**src/rtl/cla16_adder.sv**
```systemverilog
// cla16_adder: 16-bit two-level carry-lookahead adder with a registered result.
// Bit-level propagate/generate feed four 4-bit lookahead groups. A second-level
// lookahead unit derives the group carry-ins from the group propagate/generate.
// Sum, carry-out and the block propagate/generate are captured in one output
// register stage. Every carry is a flat sum-of-products, so no carry ripples
// through more than one 4-bit group.
module cla16_adder (
    input  logic        clk,
    input  logic        rst,
    input  logic [15:0] A,
    input  logic [15:0] B,
    input  logic        Cin,
    output logic [15:0] S,
    output logic        Cout,
    output logic        P,
    output logic        G
);

    // Bit-level propagate and generate, plus the carry into each bit position.
    logic [15:0] w_p;
    logic [15:0] w_g;
    logic [15:0] w_c;

    // Group propagate and generate, one pair per 4-bit group.
    logic [3:0]  w_pg;
    logic [3:0]  w_gg;

    // Group carry-ins: index 0 is Cin, then C4, C8, C12 and C16.
    logic [4:0]  w_gc;

    logic        w_blk_g;
    logic [15:0] w_sum;

    // Output register stage.
    logic [15:0] r_s;
    logic        r_cout;
    logic        r_p;
    logic        r_g;

    assign w_p = A ^ B;
    assign w_g = A & B;

    // First level: four 4-bit lookahead groups. Inside a group, each carry is
    // expanded from the group carry-in, so no carry ripples from bit to bit.
    for (genvar k = 0; k < 4; k++) begin : g_group
        localparam int LSB = 4 * k;

        assign w_pg[k] = w_p[LSB+3] & w_p[LSB+2] & w_p[LSB+1] & w_p[LSB];

        assign w_gg[k] = w_g[LSB+3]
                       | (w_p[LSB+3] & w_g[LSB+2])
                       | (w_p[LSB+3] & w_p[LSB+2] & w_g[LSB+1])
                       | (w_p[LSB+3] & w_p[LSB+2] & w_p[LSB+1] & w_g[LSB]);

        assign w_c[LSB]   = w_gc[k];
        assign w_c[LSB+1] = w_g[LSB]
                          | (w_p[LSB] & w_gc[k]);
        assign w_c[LSB+2] = w_g[LSB+1]
                          | (w_p[LSB+1] & w_g[LSB])
                          | (w_p[LSB+1] & w_p[LSB] & w_gc[k]);
        assign w_c[LSB+3] = w_g[LSB+2]
                          | (w_p[LSB+2] & w_g[LSB+1])
                          | (w_p[LSB+2] & w_p[LSB+1] & w_g[LSB])
                          | (w_p[LSB+2] & w_p[LSB+1] & w_p[LSB] & w_gc[k]);
    end

    // Second level: lookahead unit. It computes every group carry-in directly
    // from the group propagate/generate and Cin.
    assign w_gc[0] = Cin;
    assign w_gc[1] = w_gg[0]
                   | (w_pg[0] & Cin);
    assign w_gc[2] = w_gg[1]
                   | (w_pg[1] & w_gg[0])
                   | (w_pg[1] & w_pg[0] & Cin);
    assign w_gc[3] = w_gg[2]
                   | (w_pg[2] & w_gg[1])
                   | (w_pg[2] & w_pg[1] & w_gg[0])
                   | (w_pg[2] & w_pg[1] & w_pg[0] & Cin);
    assign w_gc[4] = w_blk_g
                   | (w_pg[3] & w_pg[2] & w_pg[1] & w_pg[0] & Cin);

    // Block generate is the carry-out with the Cin term removed. This is what a
    // wider adder's lookahead unit needs when it cascades this block.
    assign w_blk_g = w_gg[3]
                   | (w_pg[3] & w_gg[2])
                   | (w_pg[3] & w_pg[2] & w_gg[1])
                   | (w_pg[3] & w_pg[2] & w_pg[1] & w_gg[0]);

    assign w_sum = w_p ^ w_c;

    // Capture the result on each edge. Reset clears the outputs and takes
    // priority over the operands.
    always_ff @(posedge clk) begin
        // NOTE: non-blocking assignments, so every register in this block
        // samples the values that were present before the clock edge.
        if (rst) begin
            r_s    <= 16'h0000;
            r_cout <= 1'b0;
            r_p    <= 1'b0;
            r_g    <= 1'b0;
        end else begin
            r_s    <= w_sum;
            r_cout <= w_gc[4];
            r_p    <= w_pg[3] & w_pg[2] & w_pg[1] & w_pg[0];
            r_g    <= w_blk_g;
        end
    end

    assign S    = r_s;
    assign Cout = r_cout;
    assign P    = r_p;
    assign G    = r_g;

endmodule

```
**config.mk**
```make
export PLATFORM = ihp-sg13g2
export DESIGN_NAME = cla16_adder
export DESIGN_NICKNAME = d
export VERILOG_FILES = /design/src/rtl/cla16_adder.sv
export SDC_FILE = /design/constraint.sdc
export NUM_CORES = 1
export LEC_CHECK = 0
export CAP_MARGIN = 15
export CORE_ASPECT_RATIO = 1.4
export CORE_MARGIN = 18
export CORE_UTILIZATION = 35
export CTS_CLUSTER_DIAMETER = 30
export DETAILED_ROUTE_END_ITERATION = 16
export DONT_BUFFER_PORTS = 1
export REMOVE_ABC_BUFFERS = 1
export SYNTH_ARGS = -nofsm -noshare
export SYNTH_HDL_FRONTEND = slang
export SYNTH_SLANG_ARGS = --single-unit
export TNS_END_PERCENT = 5
```
**constraint.sdc**
```tcl
create_clock -name clk -period 2 [get_ports clk]
set_clock_uncertainty 0.1 [all_clocks]
set_input_delay 0.5 -clock clk [delete_from_list [all_inputs] [get_ports clk]]
set_output_delay 0.5 -clock clk [all_outputs]
set_load 0.05 [all_outputs]
```
**ihp-sg13g2_excerpts/config.mk**
```make
# Some lines of ihp-sg13g2/config.mk
# The design's config.mk overrides what is set with ?=.
export DONT_USE_CELLS += \
sg13g2_lgcp_1 \
sg13g2_sighold \
sg13g2_slgcp_1 \
sg13g2_dfrbp_2
export CORE_MARGIN ?= 17.5
export PLACE_DENSITY ?= 0.65
export MIN_ROUTING_LAYER    ?= Metal2
export MAX_ROUTING_LAYER    ?= Metal5
```
**ihp-sg13g2_excerpts/tech.lef**
```lef
# Some lines of ihp-sg13g2/lef/sg13g2_tech.lef
LAYER Metal1
  TYPE ROUTING ;
  DIRECTION HORIZONTAL ;
  PITCH 0.42 ;
  WIDTH 0.16 ;
END Metal1
LAYER Metal2
  TYPE ROUTING ;
  DIRECTION VERTICAL ;
  PITCH 0.48 ;
  WIDTH 0.20 ;
END Metal2
LAYER Metal3
  TYPE ROUTING ;
  DIRECTION HORIZONTAL ;
  PITCH 0.42 ;
  WIDTH 0.20 ;
END Metal3
LAYER Metal4
  TYPE ROUTING ;
  DIRECTION VERTICAL ;
  PITCH 0.48 ;
  WIDTH 0.20 ;
END Metal4
LAYER Metal5
  TYPE ROUTING ;
  DIRECTION HORIZONTAL ;
  PITCH 0.42 ;
  WIDTH 0.20 ;
END Metal5
# Some lines of ihp-sg13g2/lef/sg13g2_stdcell.lef
SITE CoreSite
  CLASS CORE ;
  SIZE 0.48 BY 3.78 ;
END CoreSite
```
**ihp-sg13g2_excerpts/setRC.tcl**
```tcl
# Some lines of ihp-sg13g2/setRC.tcl
# kohm/um and pF/um, for estimates until the routed wires are extracted.
set_layer_rc -layer Metal2 -resistance 2.53519E-03 -capacitance 1.69121E-04
set_layer_rc -layer Metal3 -resistance 1.54329E-03 -capacitance 1.82832E-04
set_layer_rc -layer Metal4 -resistance 6.31424E-04 -capacitance 1.66454E-04
set_layer_rc -layer Metal5 -resistance 6.84051E-04 -capacitance 8.57431E-05
set_wire_rc -signal -resistance 2.07259E-03 -capacitance 1.73072E-04
set_wire_rc -clock -resistance 2.48603E-03 -capacitance 1.44812E-04
```
**ihp-sg13g2_excerpts/cells.lib**
```liberty
/* An excerpt, not the whole library; the values are those that the flow read. It holds, for a
   selection of cell families, the type with the most total area after synthesis of the first run.
   It also covers part of the worst setup path after layout of the first run. Some of that path's
   arcs have their delay table, in full. Where several tables fit an arc's edges, the slowest sets
   its delay; tables that set no delay on this path are left out. Other cells, attributes and tables
   are omitted. */
/* ihp-sg13g2/lib/sg13g2_stdcell_typ_1p20V_25C.lib */
library (sg13g2_stdcell_typ_1p20V_25C) {
  delay_model : table_lookup;
  capacitive_load_unit (1,pf);
  leakage_power_unit : "1pW";
  time_unit : "1ns";
  voltage_unit : "1V";
  nom_temperature : 25;
  nom_voltage : 1.2;
  operating_conditions (sg13g2_stdcell_typ_1p20V_25C) {
    process : 1;
    temperature : 25;
    voltage : 1.2;
  }
  lu_table_template (TIMING_DELAY_7x7ds1) {
    variable_1 : input_net_transition;
    variable_2 : total_output_net_capacitance;
  }
  cell (sg13g2_a21o_1) {
    area : 12.7008;
    pin (X) {
      direction : "output";
      function : "((A1*A2)+B1)";
      max_capacitance : 0.3;
      timing () {
        related_pin : "A2";
        timing_sense : positive_unate;
        timing_type : combinational;
        when : "!B1";
        cell_fall (TIMING_DELAY_7x7ds1) {
          index_1 ("0.0186, 0.0966, 0.174, 0.3294, 0.6408, 1.263, 2.5074");
          index_2 ("0.001, 0.0234, 0.039, 0.0648, 0.108, 0.18, 0.3");
          values ( \
            "0.100553, 0.165033, 0.201213, 0.259171, 0.355489, 0.515701, 0.782203", \
            "0.131804, 0.196942, 0.23306, 0.291116, 0.387456, 0.548023, 0.814058", \
            "0.153553, 0.220067, 0.256482, 0.31468, 0.411171, 0.57123, 0.837844", \
            "0.18601, 0.25557, 0.292401, 0.350942, 0.447564, 0.607951, 0.87445", \
            "0.229472, 0.306266, 0.343796, 0.40263, 0.499519, 0.660145, 0.926723", \
            "0.282862, 0.371853, 0.412092, 0.472445, 0.56862, 0.728643, 0.996356", \
            "0.351107, 0.459021, 0.503041, 0.567354, 0.664991, 0.826321, 1.09324" \
          );
        }
      }
    }
    pin (A1) {
      direction : "input";
      capacitance : 0.00271758;
    }
    pin (A2) {
      direction : "input";
      capacitance : 0.00280734;
    }
    pin (B1) {
      direction : "input";
      capacitance : 0.00263163;
    }
  }
  cell (sg13g2_dfrbpq_1) {
    area : 48.9888;
    cell_leakage_power : 510.516;
    pin (Q) {
      direction : "output";
      function : "IQ";
      max_capacitance : 0.3;
    }
    pin (CLK) {
      direction : "input";
      capacitance : 0.00276968;
    }
    pin (D) {
      direction : "input";
      capacitance : 0.00141962;
    }
    pin (RESET_B) {
      direction : "input";
      capacitance : 0.00508666;
    }
    ff (IQ,IQN) {
      clear : "RESET_B'";
      clocked_on : "CLK";
      next_state : "D";
    }
  }
  cell (sg13g2_nand2_1) {
    area : 7.2576;
    cell_leakage_power : 81.2456;
    pin (Y) {
      direction : "output";
      function : "!(A*B)";
      max_capacitance : 0.3;
    }
    pin (A) {
      direction : "input";
      capacitance : 0.00288593;
    }
    pin (B) {
      direction : "input";
      capacitance : 0.00297812;
    }
  }
  cell (sg13g2_nor2_1) {
    area : 7.2576;
    cell_leakage_power : 82.9235;
    pin (Y) {
      direction : "output";
      function : "!(A+B)";
      max_capacitance : 0.3;
    }
    pin (A) {
      direction : "input";
      capacitance : 0.00304068;
    }
    pin (B) {
      direction : "input";
      capacitance : 0.00291906;
    }
  }
  cell (sg13g2_o21ai_1) {
    area : 9.072;
    cell_leakage_power : 126.64;
    pin (Y) {
      direction : "output";
      function : "!((A1+A2)*B1)";
      max_capacitance : 0.3;
      timing () {
        related_pin : "A2";
        timing_sense : negative_unate;
        timing_type : combinational;
        cell_fall (TIMING_DELAY_7x7ds1) {
          index_1 ("0.0186, 0.0966, 0.174, 0.3294, 0.6408, 1.263, 2.5074");
          index_2 ("0.001, 0.0234, 0.039, 0.0648, 0.108, 0.18, 0.3");
          values ( \
            "0.0393224, 0.133673, 0.19786, 0.304057, 0.481726, 0.777599, 1.27088", \
            "0.0625656, 0.168741, 0.233757, 0.340186, 0.518086, 0.81456, 1.30742", \
            "0.0752713, 0.197652, 0.26575, 0.373535, 0.551716, 0.848064, 1.34173", \
            "0.0903018, 0.244209, 0.320506, 0.435625, 0.617644, 0.914489, 1.40805", \
            "0.105905, 0.314431, 0.408094, 0.540585, 0.739224, 1.04678, 1.54334", \
            "0.119384, 0.412472, 0.536391, 0.703169, 0.938571, 1.28172, 1.80436", \
            "0.127418, 0.532428, 0.707497, 0.935265, 1.23622, 1.65535, 2.25106" \
          );
        }
      }
    }
    pin (A1) {
      direction : "input";
      capacitance : 0.00337155;
    }
    pin (A2) {
      direction : "input";
      capacitance : 0.0033406;
    }
    pin (B1) {
      direction : "input";
      capacitance : 0.00320963;
    }
  }
  cell (sg13g2_xnor2_1) {
    area : 14.5152;
    cell_leakage_power : 194.767;
    pin (Y) {
      direction : "output";
      function : "!(A^B)";
      max_capacitance : 0.3;
    }
    pin (A) {
      direction : "input";
      capacitance : 0.00562179;
    }
    pin (B) {
      direction : "input";
      capacitance : 0.00508831;
    }
  }
}
```
== Yosys cells after proc, flatten, opt, wreduce, memory -nomap -nowiden ==
Cells that the tools add are included.
Word-level totals
  latch bits: 0
  bits in registers: 19
  memories: 0
  bits of input ports: 35
  memory bits (read-only): 0
  bits in writable memories: 0
  output and inout port bits: 19
Operators by class
  $mul: 0
  order comparisons: 0
  add/sub/neg operators: 0
  bitwise gates (word level): 125
  equal/unequal tests: 0
  shift operators: 0
  multiplexer cells: 0
  div/mod/pow operators: 0
  reductions and logical operators: 0
Operators by type and width (number)
  $and 1x1->1: 76
  $or 1x1->1: 46
  $xor 16x16->16: 2
  $and 16x16->16: 1

== Longest topological paths before layout ==
Gate-level depths: netlist of the first run.
  word-level depth: 12
  gate-level depth with buffers: 8
  mapped depth without buffers: 8

== Least setup slack after synthesis of the first run ==
No wires, ideal clock.
  path kind: in2reg
  from: input A[1]
  to: register r_s[7] (netlist: S[7])
  setup slack: 0.209 ns
  cell stages on the path: 8
  data arrival time: 1.572 ns
  buffers on the path: 0
  library setup time: 0.118 ns
  path through: xnor2_1 > nor3_2 > a221oi_1 > o21ai_1 > a21o_1 > a221oi_1 > or3_1 > and3_1
On the way
  cells in the longest elaborated chain, start to end: 8
  elaborated cells between the ends (all ways): 13
RTL lines
  start, declared: RTL line 10  | input logic [15:0] A,
  $and 16x16->16 / $xor 16x16->16 (equally long branches): RTL line 41, 40
  $and 1x1->1, on equally long branches: RTL line 52, 48, 53
  $or 1x1->1, or another cell as far along: RTL line 52  | | (w_p[LSB+3] & w_p[LSB+2] & w_g[LSB+1])
  $or 1x1->1 / $and 1x1->1 (equally long branches): RTL line 53, 71
  $or 1x1->1 *: RTL line 71  | | (w_pg[0] & Cin);
  $and 1x1->1 *: RTL line 64  | | (w_p[LSB+2] & w_p[LSB+1] & w_p[LSB] & w_gc[k]);
  $or 1x1->1 *: RTL line 64
  $xor 16x16->16 *: RTL line 89  | assign w_sum = w_p ^ w_c;
  end signal, assigned: RTL line 102  | r_s <= w_sum;
  end, declared: RTL line 35  | logic [15:0] r_s;
Mark *: on every way between the ends. The rest lies on a longest branch, timed or not.
A chain may end at the register's enable or synchronous reset.

== Worst setup path after layout of the first run ==
Ends and elaborated chain as after synthesis.

== The excerpt's cells in the synthesized netlist of the first run ==
Cells by type
  dfrbpq_1: number 19, total area 930.8 sq um
  xnor2_1: number 18, total area 261.3 sq um
  nor2_1: number 29, total area 210.5 sq um
  o21ai_1: number 19, total area 172.4 sq um
  nand2_1: number 16, total area 116.1 sq um
  a21o_1: number 5, total area 63.5 sq um
  other types (21): number 95, total area 983.3 sq um
  total: number 201, total area 2737.9 sq um

== Worst setup path after layout of the first run, arc by arc ==
With extracted wires. A load is pins plus wire; the timer also models wire resistance, so a delay can differ from the table's value at that load.
Launch
  path kind: in2reg
  input arrival: 0.5000 ns
Arcs
  xnor2_1: timing arc A to Y, transitions rise to rise, wire delay to the input 0.0002 ns, slew at the input 0.0003 ns, fanout 3, load 0.0186 pF, arc delay 0.1507 ns
  nor3_2: timing arc A to Y, transitions rise to fall, wire delay to the input 0.0002 ns, slew at the input 0.1756 ns, fanout 4, load 0.0163 pF, arc delay 0.1048 ns
  a221oi_1: timing arc B1 to Y, transitions fall to rise, wire delay to the input 0.0003 ns, slew at the input 0.0676 ns, fanout 3, load 0.0176 pF, arc delay 0.2619 ns
  o21ai_1: timing arc A2 to Y, transitions rise to fall, wire delay to the input 0.0002 ns, slew at the input 0.2757 ns, fanout 3, load 0.0104 pF, arc delay 0.1448 ns
  a21o_1: timing arc A2 to X, transitions fall to fall, wire delay to the input 0.0001 ns, slew at the input 0.0991 ns, fanout 2, load 0.0073 pF, arc delay 0.1509 ns
  a221oi_1: timing arc B2 to Y, transitions fall to rise, wire delay to the input 0.0000 ns, slew at the input 0.0392 ns, fanout 2, load 0.0082 pF, arc delay 0.1796 ns
  or3_1: timing arc B to X, transitions rise to rise, wire delay to the input 0.0001 ns, slew at the input 0.1666 ns, fanout 1, load 0.0031 pF, arc delay 0.1305 ns
  and3_1: timing arc B to X, transitions rise to rise, wire delay to the input 0.0000 ns, slew at the input 0.0289 ns, fanout 1, load 0.0022 pF, arc delay 0.1071 ns
At the end point
  data arrival time: 1.7313 ns
  required time: 1.9773 ns
  setup slack: 0.2460 ns

==> results.md, run 1 <==
Critical path:
- The worst setup path category is input port to register.
- The worst setup path is launched from an input port.
- The nature of the critical path endpoint is a register.
- Data on the critical path arrives at its endpoint at 1.73 ns.
- The maximum net fanout on the critical path is 4.
- The data required time at the worst endpoint is 1.98 ns.

Detailed routing:
- The total via count after detailed routing is 1357.
- The starting DRC count in detailed routing is 99.
- The first TritonRoute pass finished after 4 iterations.
- The number of DRC violations after detailed routing is 0.
- The routed via count divided by cell count is 6.004.
- The number of nets still failing antenna checks after routing is 0.
- The routed design has 5350 um of wire.
- Dividing the detail-routed wire length by the instance count gives 23.67 um.

Timing:
- The hold violation total from the final report is 0.
- In the finished design, the share of the clock period the worst path needs comes to 0.8770.
- After layout, the worst setup slack is 0.2460 ns.
- The highest attainable clock frequency is 0.5701 GHz.
- Setup violations remaining at the end of the flow were counted as 0.
- The final-report max-slew violation count is 0.
- Setup repair after global routing left no endpoint under its margin.
- The number of max-fanout violations in the final report is 0.
- The worst path needs 1.754 ns of the cycle, external delays included.
- In this run the tightest slew margin relative to its limit is 0.8901.
- For the final routed database, the setup TNS stands at 0 ns.
- At the pin with the least slew margin, the transition time is 0.2757 ns.

Global route:
- In the global route stage, Metal4 resource usage came out at 0.001870.
- For this run, global-route usage on Metal3 was measured as 0.06588.
- In the global route stage, overall resource usage came out at 0.04954.
- Entering global routing, the biggest net connects 24 pins.
- The global-route track usage on Metal2 is 0.1409.
- The remaining global-route overflow is 0.
- Metal2 is the most crowded layer.
- The global-route wire length before repair is 8200 um.
- The number of antenna violations at the first check in global routing was 0.
- The number of global-route vias before repair is 1290.

Outcome:
- The run finished with clean final reports.

Final layout:
- The net count of the finished layout is 262.
- The fraction of final layout cells sized beyond drive strength 1 is 0.03982.
- Once layout is done, the placed cells without fillers occupy 2954 um^2.
- The number of antenna diodes in the final layout is 0.
- Relative to the synthesized area, the layout overhead comes to 7.886%.

Min path:
- The worst hold path terminates at S[2]$_SDFF_PP0_.
- The worst hold path belongs to the class input port to register.
- In this run the most critical hold path is launched from rst.
- The number of cells on the worst hold path is 1.

Clocking:
- The TritonCTS clock tree is built.
- The H-tree was split into 2 levels.
- The number of clock buffers added by TritonCTS is 5.
- Hold repair after CTS inserted 0 buffers.
- The root buffer cell is sg13g2_buf_4.
- After clock tree synthesis, the repair step resized 0 gates.
- The clock transition at the registers of the reported paths is 0.04 ns.
- The clock sink count is 19.
- The number of buffers added for setup after CTS is 0.
- No sink is reached through more buffers than the 2 on the longest clock path.

Floorplan:
- The number of top-level design ports is 54.
- The total die area is 15580 um^2.
- Measured along the x axis, the die boundary spans 110.8 um.
- The die outline height is 140.7 um.
- The starting density of the core is 0.3606.
- The total number of placement rows is 27.
- During tapcell insertion the tool placed 0 well taps.
- The core region is 7593 um^2.

Synth:
- The mapped netlist covers 2738 um^2.
- Counting instances in the post-synthesis netlist gives the leading cell types as sg13g2_nor2_1, sg13g2_dfrbpq_1, sg13g2_o21ai_1.
- Counting every instance in the synthesized netlist gives 201.
- After synthesis, the cell types taking the most area are sg13g2_dfrbpq_1, sg13g2_xnor2_1, sg13g2_nor2_1.
- The sequential area share after synthesis is 0.3400.
- The largest area contributor in the netlist is sg13g2_dfrbpq_1.
- In this run, synthesis produced a sequential element count of 19.
- In the synthesized netlist the dominant register cell turns out to be sg13g2_dfrbpq_1.
- For this run, the number of Yosys warnings is 1.
- Yosys instantiated no cell more often than sg13g2_nor2_1.
- The average size of a mapped cell is 13.62 um^2.
- After synthesis, the netlist uses 27 different library cells.
- The area share of the largest cell type after synthesis is 0.3400.

Power:
- The worst-case IR drop observed on VDD is 1.436 mV.
- For this design the static power due to leakage is 293.8 nW.
- In this run the power density over the cells is 334.9 nW/um^2.

Place:
- The placed instances occupy a cell area of 2876 um^2.
- The post-placement setup slack is 0.04947 ns.
- The congestion estimate from routability-driven global placement came to 0.4949.
- The number of input and output port buffers inserted is 0.
- The HPWL reported at the end of detailed placement is 4531 um.

Flow run:
- Across the run, the number of max-cap violations was 0.
-- cell type report --
type                       instances  area, um^2
clock inverter                     1       5.443
timing repair buffer               3       21.77
fill                             504        4639
multi-input combinational        167        1720
sequential                        19       930.8
tie                               19       137.9
inverter                          12       65.32
clock buffer                       5       72.58
-- worst max-delay path by stage --
stage / from / endpoint / cells after the start
global route: A[1] / S[7]$_SDFF_PP0_ / 8
detailed placement: A[1] / S[7]$_SDFF_PP0_ / 8
CTS: A[1] / S[7]$_SDFF_PP0_ / 8
floorplan: A[1] / S[7]$_SDFF_PP0_ / 8
finish: A[1] / S[7]$_SDFF_PP0_ / 8
global placement: A[1] / S[7]$_SDFF_PP0_ / 8
-- cell families (layout without fill, tap and decap cells) --
logic type | after synthesis | after routing | share of synthesized area
and+or+nand+nor | 96 | 96 | 0.3128
AOI/OAI and AO/OA | 42 | 42 | 0.1590
xor gates and xnor gates | 27 | 27 | 0.1431
DFF | 19 | 19 | 0.3400
buffers and inverters | 14 | 21 | 0.02916
muxes | 2 | 2 | 0.01325
other | 1 | 19 | 0.002651
-- through the flow --
stage	std cells	utilization	hold slack [ns]	power, mW
after floorplan	217	-	0.4559	0.7862
after global placement	220	0.3787	0.4654	0.8181
after detailed placement	220	0.3787	0.4664	0.8194
after CTS	226	0.3890	0.2623	1.001
after global routing	226	0.3890	0.2520	1.042
final	226	0.3890	0.2629	0.9891
-- critical path, cell delays in order --
cell and delay [ns]:
sg13g2_xnor2_1 0.15, sg13g2_nor3_2 0.10, sg13g2_a221oi_1 0.26, sg13g2_o21ai_1 0.14, sg13g2_a21o_1 0.15, sg13g2_a221oi_1 0.18
sg13g2_or3_1 0.13, sg13g2_and3_1 0.11
-- layer usage --
| metal | vias up | wire length (um) |
|---|---|---|
| Metal5 | - | 0 |
| Metal4 | 0 | 95 |
| Metal3 | 24 | 2060 |
| Metal2 | 585 | 3194 |
| Metal1 | 748 | - |
-- flip-flops by register name, indices dropped and copies added, names as in the netlist --
name,cells
P,1
G,1
Cout,1
S,16
-- placed cells by master, fill, tap and decap left out, types with 2 or more instances in the layout --
cell / netlist / routed
sg13g2_nor2_1: 29 / 29
sg13g2_or2_1: 4 / 4
sg13g2_nand2_1: 16 / 16
sg13g2_buf_1: 2 / 3
sg13g2_a22oi_1: 2 / 2
sg13g2_tiehi: 1 / 19
sg13g2_nor3_2: 2 / 2
sg13g2_a21o_1: 5 / 5
sg13g2_a21oi_1: 10 / 10
sg13g2_and3_1: 3 / 3
sg13g2_mux2_1: 2 / 2
sg13g2_nor3_1: 9 / 9
sg13g2_and2_1: 7 / 7
sg13g2_a221oi_1: 6 / 6
sg13g2_o21ai_1: 19 / 19
sg13g2_buf_4: 0 / 5
sg13g2_nor4_1: 7 / 7
sg13g2_dfrbpq_1: 19 / 19
sg13g2_xor2_1: 9 / 9
sg13g2_inv_1: 12 / 13
sg13g2_nand3_1: 11 / 11
sg13g2_xnor2_1: 18 / 18
sg13g2_nand4_1: 3 / 3
-- where the power goes --
part | switching [mW] | internal [mW]
Sequential | 0.0859 | 0.570
Clock | 0.0845 | 0.0932
Combinational | 0.0853 | 0.0697
Total | 0.256 | 0.733
Note: power is estimated with default switching activity, not from simulation.
==> inputs of run 2 (changes only) <==
--- a/config.mk
+++ b/config.mk
@@ -5,13 +5,14 @@
 export SDC_FILE = /design/constraint.sdc
 export NUM_CORES = 1
 export LEC_CHECK = 0
+export ABC_AREA = 1
 export CAP_MARGIN = 15
-export CORE_ASPECT_RATIO = 1.4
 export CORE_MARGIN = 18
-export CORE_UTILIZATION = 35
+export CORE_UTILIZATION = 56
 export CTS_CLUSTER_DIAMETER = 30
 export DETAILED_ROUTE_END_ITERATION = 16
 export DONT_BUFFER_PORTS = 1
+export PLACE_DENSITY = 0.77
 export REMOVE_ABC_BUFFERS = 1
 export SYNTH_ARGS = -nofsm -noshare
 export SYNTH_HDL_FRONTEND = slang
==> constraint.sdc (replaced) <==
create_clock -name clk -period 1.6 [get_ports clk]
set_clock_uncertainty 0.1 [all_clocks]
set_input_delay 0.4 -clock clk [delete_from_list [all_inputs] [get_ports clk]]
set_output_delay 0.4 -clock clk [all_outputs]
set_load 0.05 [all_outputs]
==> run 2 against run 1 <==
  * Combinational power up 9.7%
  * Sequential share of layout area up 4.6 points
  * Non-clock buffer count up 13
  * Sequential cell count unchanged
  * Clock power down 11%
==> results.md, run 2 <==
Synth:
- For this run, the leading register cell type out of synthesis is sg13g2_dfrbpq_1.
- Counting flops and latches in the post-synthesis netlist gives 19.
- The dominant cell by count in the synthesized netlist is sg13g2_nand2_1.
- The number of different library cells in the post-synthesis netlist is 21.
- For this run, the register share of the synthesized area comes to 0.4052.
- By count the netlist is led by sg13g2_nand2_1, sg13g2_dfrbpq_1, sg13g2_inv_1.
- For this run, the number of Yosys warnings is 1.
- The instance count of the mapped netlist is 175.
- A synthesized cell averages 13.13 um^2.
- Sorting the synthesized cells by area gives the leading types as sg13g2_dfrbpq_1, sg13g2_nand2_1, sg13g2_nand2_2.
- Of the post-synthesis cell area, the dominant cell type holds 0.4052.
- The post-synth design cell area is 2297 um^2.
- The largest total area in the synthesized netlist belongs to sg13g2_dfrbpq_1.

Critical path:
- The critical path is of the input port to register type.
- For the worst setup path, the data arrival time is 1.48 ns.
- The data required time at the worst endpoint is 1.57 ns.
- The nature of the critical path endpoint is a register.
- Along the worst path, the maximum fanout reaches 3.
- The critical path launch point type is an input port.

Flow run:
- The count of max-cap constraint violations is 0.

Power:
- Cell internal power was estimated by the tool at 0.8289 mW.
- Power spread over the standard cell area amounts to 429.9 nW/um^2.
- For this design the static power due to leakage is 88.36 nW.
- Of the total power, combinational logic draws 0.154.
- The analysis attributes to net switching a power of 0.2801 mW.
- Of the total power, the share spent switching nets is 0.2525.
- Of the total power, the clock network draws 0.143.
- The maximum vdd drop is 3.081 mV.
- Of the total power, registers draw 0.703.

Place:
- Prior to clock tree synthesis, the placed netlist has a worst setup slack of -0.08166 ns.
- The HPWL reported at the end of detailed placement is 3823 um.
- The count of buffers added on input and output ports is 0.
- Once placement completed, the tool counted placed cells totaling 208.
- Routability-driven placement finished with a final weighted congestion of 0.5207.
- The placed cell area is 2529 um^2.

Timing:
- The shortest clock period the worst path allows after layout is 1.512 ns.
- The worst max-slew margin expressed relative to the limit is 0.9075.
- The number of max-fanout violations in the final report came to 0.
- Static timing analysis puts the maximum clock frequency at 0.6615 GHz.
- The final-report max-slew violation count came to 0.
- Setup total negative slack on the finished layout was measured at 0 ns.
- Setup violations remaining at the end of the flow were counted as 0.
- The hold violation total from the final report came to 0.
- Setup repair after global routing left no endpoint under its margin.
- The minimum setup slack in the final design is 0.08822 ns.
- Hold is met by 0.1637 ns.
- The pin slew with the least headroom to its limit is 0.2320 ns.
- Of the available clock period, the critical path in the final layout requires 0.9449.

Final layout:
- The top cell types in the final layout, fill and taps aside, are sg13g2_nand2_1, sg13g2_dfrbpq_1, sg13g2_tiehi, sg13g2_inv_1, sg13g2_o21ai_1.
- The area of all placed cells without fillers is 2580 um^2.
- The flip-flop count of the largest register after layout is 16.
- Leaving out fill and tap cells, the most frequent cell in the layout is sg13g2_nand2_1.
- The net count of the finished layout is 250.
- After the flow finishes, the layout carries non-filler instances totaling 214.
- Counting the fill cells in the layout gives 202.
- The area growth from synthesis to layout is 12.32%.
- The antenna diode instance count is 0.
- The fraction of final layout cells sized beyond drive strength 1 is 0.1028.

Floorplan:
- During tapcell insertion the tool placed 0 well taps.
- The total number of placement rows is 16.
- The core region is 3832 um^2.
- The starting density of the core is 0.5994.
- 54 I/O pins were placed.
- In this run the vertical extent of the chip is 100.0 um.
- The total die area is 10010 um^2.
- The floorplan step set the die width to 100.0 um.

Min path:
- The type of the most critical hold path is input port to register.

Clocking:
- The number of hold buffers added after CTS was 0.
- In this run the number of H-tree levels came out at 2.
- Once the clock tree was built, the setup fixing pass inserted 0 buffers.
- The clock net in this run drives a total of 19 sinks.
- The TritonCTS clock tree is built.
- Post-CTS repair changed the size of 0 cells.
- The root buffer cell is sg13g2_buf_2.
- In this run, CTS created clock tree buffers numbering 5.
- The clock passes through at most 2 buffers.
- The clock transition at the registers of the reported paths is 0.06 ns.

Global route:
- The number of antenna violations at the first check in global routing is 0.
- The number of global-route vias before repair is 1081.
- The global-route wire length before repair is 6674 um.
- The remaining global-route overflow is 0.
- In the global route stage, overall resource usage came out at 0.06378.
- The largest net degree at the start of global routing is 8.

Detailed routing:
- The routed design has 4328 um of wire.
- The number of nets still failing antenna checks after routing is 0.
- Before antenna repair, the detailed router went through 4 iterations.
- The routed wirelength normalized by instance count is 20.22 um.
- After detailed routing, the number of remaining DRC violations is 0.
- The final route contains 1148 vias.
- The starting DRC count in detailed routing is 50.
- After detailed routing, the number of vias per cell comes to 5.364.

Outcome:
- The flow ran to the end, and the final reports show no timing, DRC or antenna violations.
[run 2: cell types whose count changed after synthesis, sizes merged, moves of 7 or more]
cell,delta
nand2,+34
nor4,-7
nor2b,+14
nor2,-13
nand3,-8
xnor2,-16
[run 2: cell families after synthesis]
logic type	count (synthesis)	share of synthesized area
XOR/XNOR	12	0.07583
AO/OA/AOI/OAI	28	0.1114
other	1	0.003160
AND/OR/NAND/NOR	96	0.3555
flip-flops	19	0.4052
buffers and inverters	19	0.04897
[run 2: final timing paths]
| kind | slack (ns) | startpoint | end | depth (start not counted) |
|---|---|---|---|---|
| max | 0.09 | B[2] | S[11]$_SDFF_PP0_ | 17 |
| min | 0.16 | rst | S[2]$_SDFF_PP0_ | 1 |
[run 2: metrics by stage]
step	total power, mW	util
final	1.109	0.6733
after global routing	1.161	0.6733
after CTS	1.118	0.6733
after detailed placement	0.9601	0.6600
after global placement	0.9512	0.6600
after floorplan	0.9144	-
[run 2: power groups by stage]
stage / clock network (mW) / logic [mW] / registers, mW
finish: 0.158 / 0.170 / 0.780
global route: 0.186 / 0.192 / 0.782
CTS: 0.166 / 0.169 / 0.782
detailed placement: 0 / 0.168 / 0.792
global placement: 0 / 0.160 / 0.792
floorplan: 0 / 0.130 / 0.784
[run 2: area by class of cell]
class	instances	area (um^2)	area share
repair buffers	16	116.1	0.04501
clock buffers	5	45.36	0.01758
multi-input cells	136	1246	0.4831
inverters	18	97.98	0.03797
tie cells	19	137.9	0.05345
flip-flops and latches	19	930.8	0.3608
clock inverters	1	5.443	0.002110
[run 2: routing by layer]
layer,GRT usage,wire length (um)
Metal2,0.1807,2554
Metal3,0.08621,1627
Metal4,0,145
Metal5,0,0
[run 2: worst max-delay path, stage by stage]
cell	delay (ns)
sg13g2_xor2_1	0.12
sg13g2_nand2_2	0.08
sg13g2_nor2_2	0.06
sg13g2_nor2b_2	0.04
sg13g2_nand2_2	0.04
sg13g2_nand2_2	0.06
sg13g2_nand2_2	0.04
sg13g2_nand2_2	0.05
sg13g2_nand2_2	0.05
sg13g2_nand2_1	0.08
sg13g2_nand2_2	0.05
sg13g2_nand2_1	0.08
sg13g2_nand2_1	0.07
sg13g2_nand2_1	0.09
sg13g2_nand2_2	0.05
sg13g2_o21ai_1	0.06
sg13g2_a21oi_1	0.06
==> inputs of run 3 (changes only) <==
--- a/config.mk
+++ b/config.mk
@@ -7,9 +7,7 @@
 export LEC_CHECK = 0
 export ABC_AREA = 1
 export CAP_MARGIN = 15
-export CORE_MARGIN = 18
 export CORE_UTILIZATION = 56
-export CTS_CLUSTER_DIAMETER = 30
 export DETAILED_ROUTE_END_ITERATION = 16
 export DONT_BUFFER_PORTS = 1
 export PLACE_DENSITY = 0.77
==> run 3 against run 2 <==
  * Clock power rose by 5%
  * Cell count rose by 0.47%
  * Setup slack improved by 0.011 ns
  * Global-route usage barely moved
  * Cell area rose by 0.70%
  * Sequential cell count did not move
  * Worst hold slack got worse by 0.015 ns
  * Combinational power barely moved
  * Total power rose by 0.84%
  * Highest routed layer unchanged
==> results.md, run 3 (synthesized netlist as in run 2, its figures left out) <==
Place:
- Once detailed placement completed, the half-perimeter wirelength came to 3730 um.
- OpenSTA, run right after detailed placement, puts the worst setup slack at -0.09787 ns.
- The number of cells after detailed placement is 209.
- The placed cell area is 2537 um^2.
- The number of input and output port buffers inserted is 0.
- The congestion estimate from routability-driven global placement came to 0.5392.

Final layout:
- The flip-flop count of the largest register after layout is 16.
- Compared with the post-synthesis result, the final layout area differs by 13.11%.
- The library cells used most frequently in the layout, excluding fill and tap cells, are sg13g2_nand2_1, sg13g2_dfrbpq_1, sg13g2_tiehi, sg13g2_inv_1.
- The antenna diode instance count is 0.
- The library cell used most frequently in the layout, excluding fill and tap cells, is sg13g2_nand2_1.
- The net count of the finished layout is 251.
- For this run, the number of standard cells in the final layout without fillers is 215.
- Summing all non-filler instances in the final layout gives an area of 2598 um^2.
- The fraction of final layout cells sized beyond drive strength 1 is 0.1163.
- Once layout is complete, the utilization of the core stands at 0.6780.

Critical path:
- The worst setup path is launched from an input port.
- The data required time at the worst endpoint is 1.57 ns.
- The maximum net fanout on the critical path is 4.
- The critical path arrival is 1.47 ns.
- The worst setup path is captured at a register.
- The worst setup path category is input port to register.

Global route:
- For this run, the total global-route usage over all layers was measured as 0.06401.
- The number of antenna violations at the first check in global routing is 0.
- Entering global routing, the biggest net connects 7 pins.
- The remaining global-route overflow is 0.
- The number of global-route vias before repair is 1095.
- The global-route wire length before repair is 6667 um.

Detailed routing:
- The first detailed-routing pass took 4 iterations.
- For this block, the via count after detailed routing is 1092.
- The number of nets still failing antenna checks after routing is 0.
- The total detailed-routing wirelength is 4310 um.
- In the routed design, unresolved DRC markers number 0.
- After detailed routing, the number of vias per cell comes to 5.079.
- The routed length on Metal3 is 1684 um.
- The Metal2 wire length is 2544 um.
- The length of routed Metal4 wiring is 81 um.
- The starting DRC count in detailed routing is 62.
- The routed wirelength normalized by instance count is 20.05 um.

Floorplan:
- From left edge to right edge, the die measures 99.05 um.
- The core region is 3832 um^2.
- The starting density of the core is 0.5994.
- Measured along the y axis, the die boundary spans 99.05 um.
- The total die area is 9810 um^2.
- The number of top-level design ports is 54.
- The total number of placement rows is 16.
- The tapcell count is 0.

Clocking:
- The total clock buffers created by CTS is 5.
- The clock net in this run drives a total of 19 sinks.
- In this run the clock root is driven by a sg13g2_buf_2.
- The hold-fix buffer count after cts is 0.
- The TritonCTS clock tree is built.
- Counting along the longest clock path gives a buffer depth of 2.
- The clock transition at the registers of the reported paths is 0.07 ns.
- The H-tree was split into 2 levels.

Flow run:
- The tool flagged a number of max-cap violations equal to 0.

Power:
- The power density of the placed cells is 430.5 nW/um^2.
- IR analysis of the VDD net gives a maximum drop of 7.179 mV.
- After layout, the design draws a total of 1.118 mW.
- The reported leakage power is 88.77 nW.

Timing:
- Hold is met by 0.1483 ns.
- The final-report max-slew violation count came to 0.
- For this run, the top clock speed supported by timing is 0.6662 GHz.
- The post-route fraction of the period consumed by the critical path is 0.9381.
- In the final timing run, aggregate negative setup slack is 0 ns.
- The number of max-fanout violations in the final report was 0.
- Headroom to the max-slew limit came out at 0.9078.
- For the pin with the worst max-slew slack, the measured transition is 0.2311 ns.
- The hold violation total from the final report was 0.
- For the finished layout, the period the worst path requires is 1.501 ns.
- Setup repair after global routing left no endpoint under its margin.
- The minimum setup slack in the final design is 0.09900 ns.
- The final count of negative-setup-slack endpoints is 0.

Outcome:
- The run finished with clean final reports.

Min path:
- The type of the most critical hold path is input port to register.
==> run 3: power by group <==
part	total (mW)	switching [mW]	internal (mW)
registers	0.779	0.0865	0.693
logic	0.173	0.0999	0.0734
clock network	0.166	0.102	0.0641
==> run 3: path summary, 6_finish.rpt <==
check | cells after the start | startpoint | endpoint
worst max-delay path | 19 | B[3] | S[15]$_SDFF_PP0_
worst min-delay path | 1 | rst | S[2]$_SDFF_PP0_
==> run 3: worst max-delay path, stage by stage <==
cell and delay (ns):
sg13g2_inv_1 0.02, sg13g2_nand2b_1 0.06, sg13g2_a21oi_1 0.08, sg13g2_nor2b_2 0.12
sg13g2_nand2_2 0.06, sg13g2_nand2_2 0.04, sg13g2_nand2_2 0.06, sg13g2_nand2_2 0.04
sg13g2_nand2_2 0.06, sg13g2_nand2_2 0.04, sg13g2_nand2_2 0.05, sg13g2_nand2_2 0.04
sg13g2_nand2_2 0.05, sg13g2_nand2_2 0.04, sg13g2_nand2_2 0.06, sg13g2_nand2_2 0.05
sg13g2_nand2_2 0.05, sg13g2_nand2_1 0.04, sg13g2_nor2b_2 0.10
==> run 3: metal layers <==
layer   global-route usage  up-vias  part of all wire
Metal5                   0        -                 0
Metal4                   0        0             0.019
Metal3             0.09007       16              0.39
Metal2              0.1770      448              0.59
Metal1                   -      628                 -
==> run 3: final cells by class <==
cell class                 instances  area, um^2
clock buffer                       5       45.36
clock inverter                     1       5.443
fill                             198        1234
inverter                          18       97.98
multi-input combinational        136        1257
sequential                        19       930.8
tie                               19       137.9
timing repair buffer              17       123.4
==> run 3: timing repair <==
item,in CTS,in global routing
gates resized for setup,0,3
endpoints found under the setup margin,0,1
setup buffers,0,0
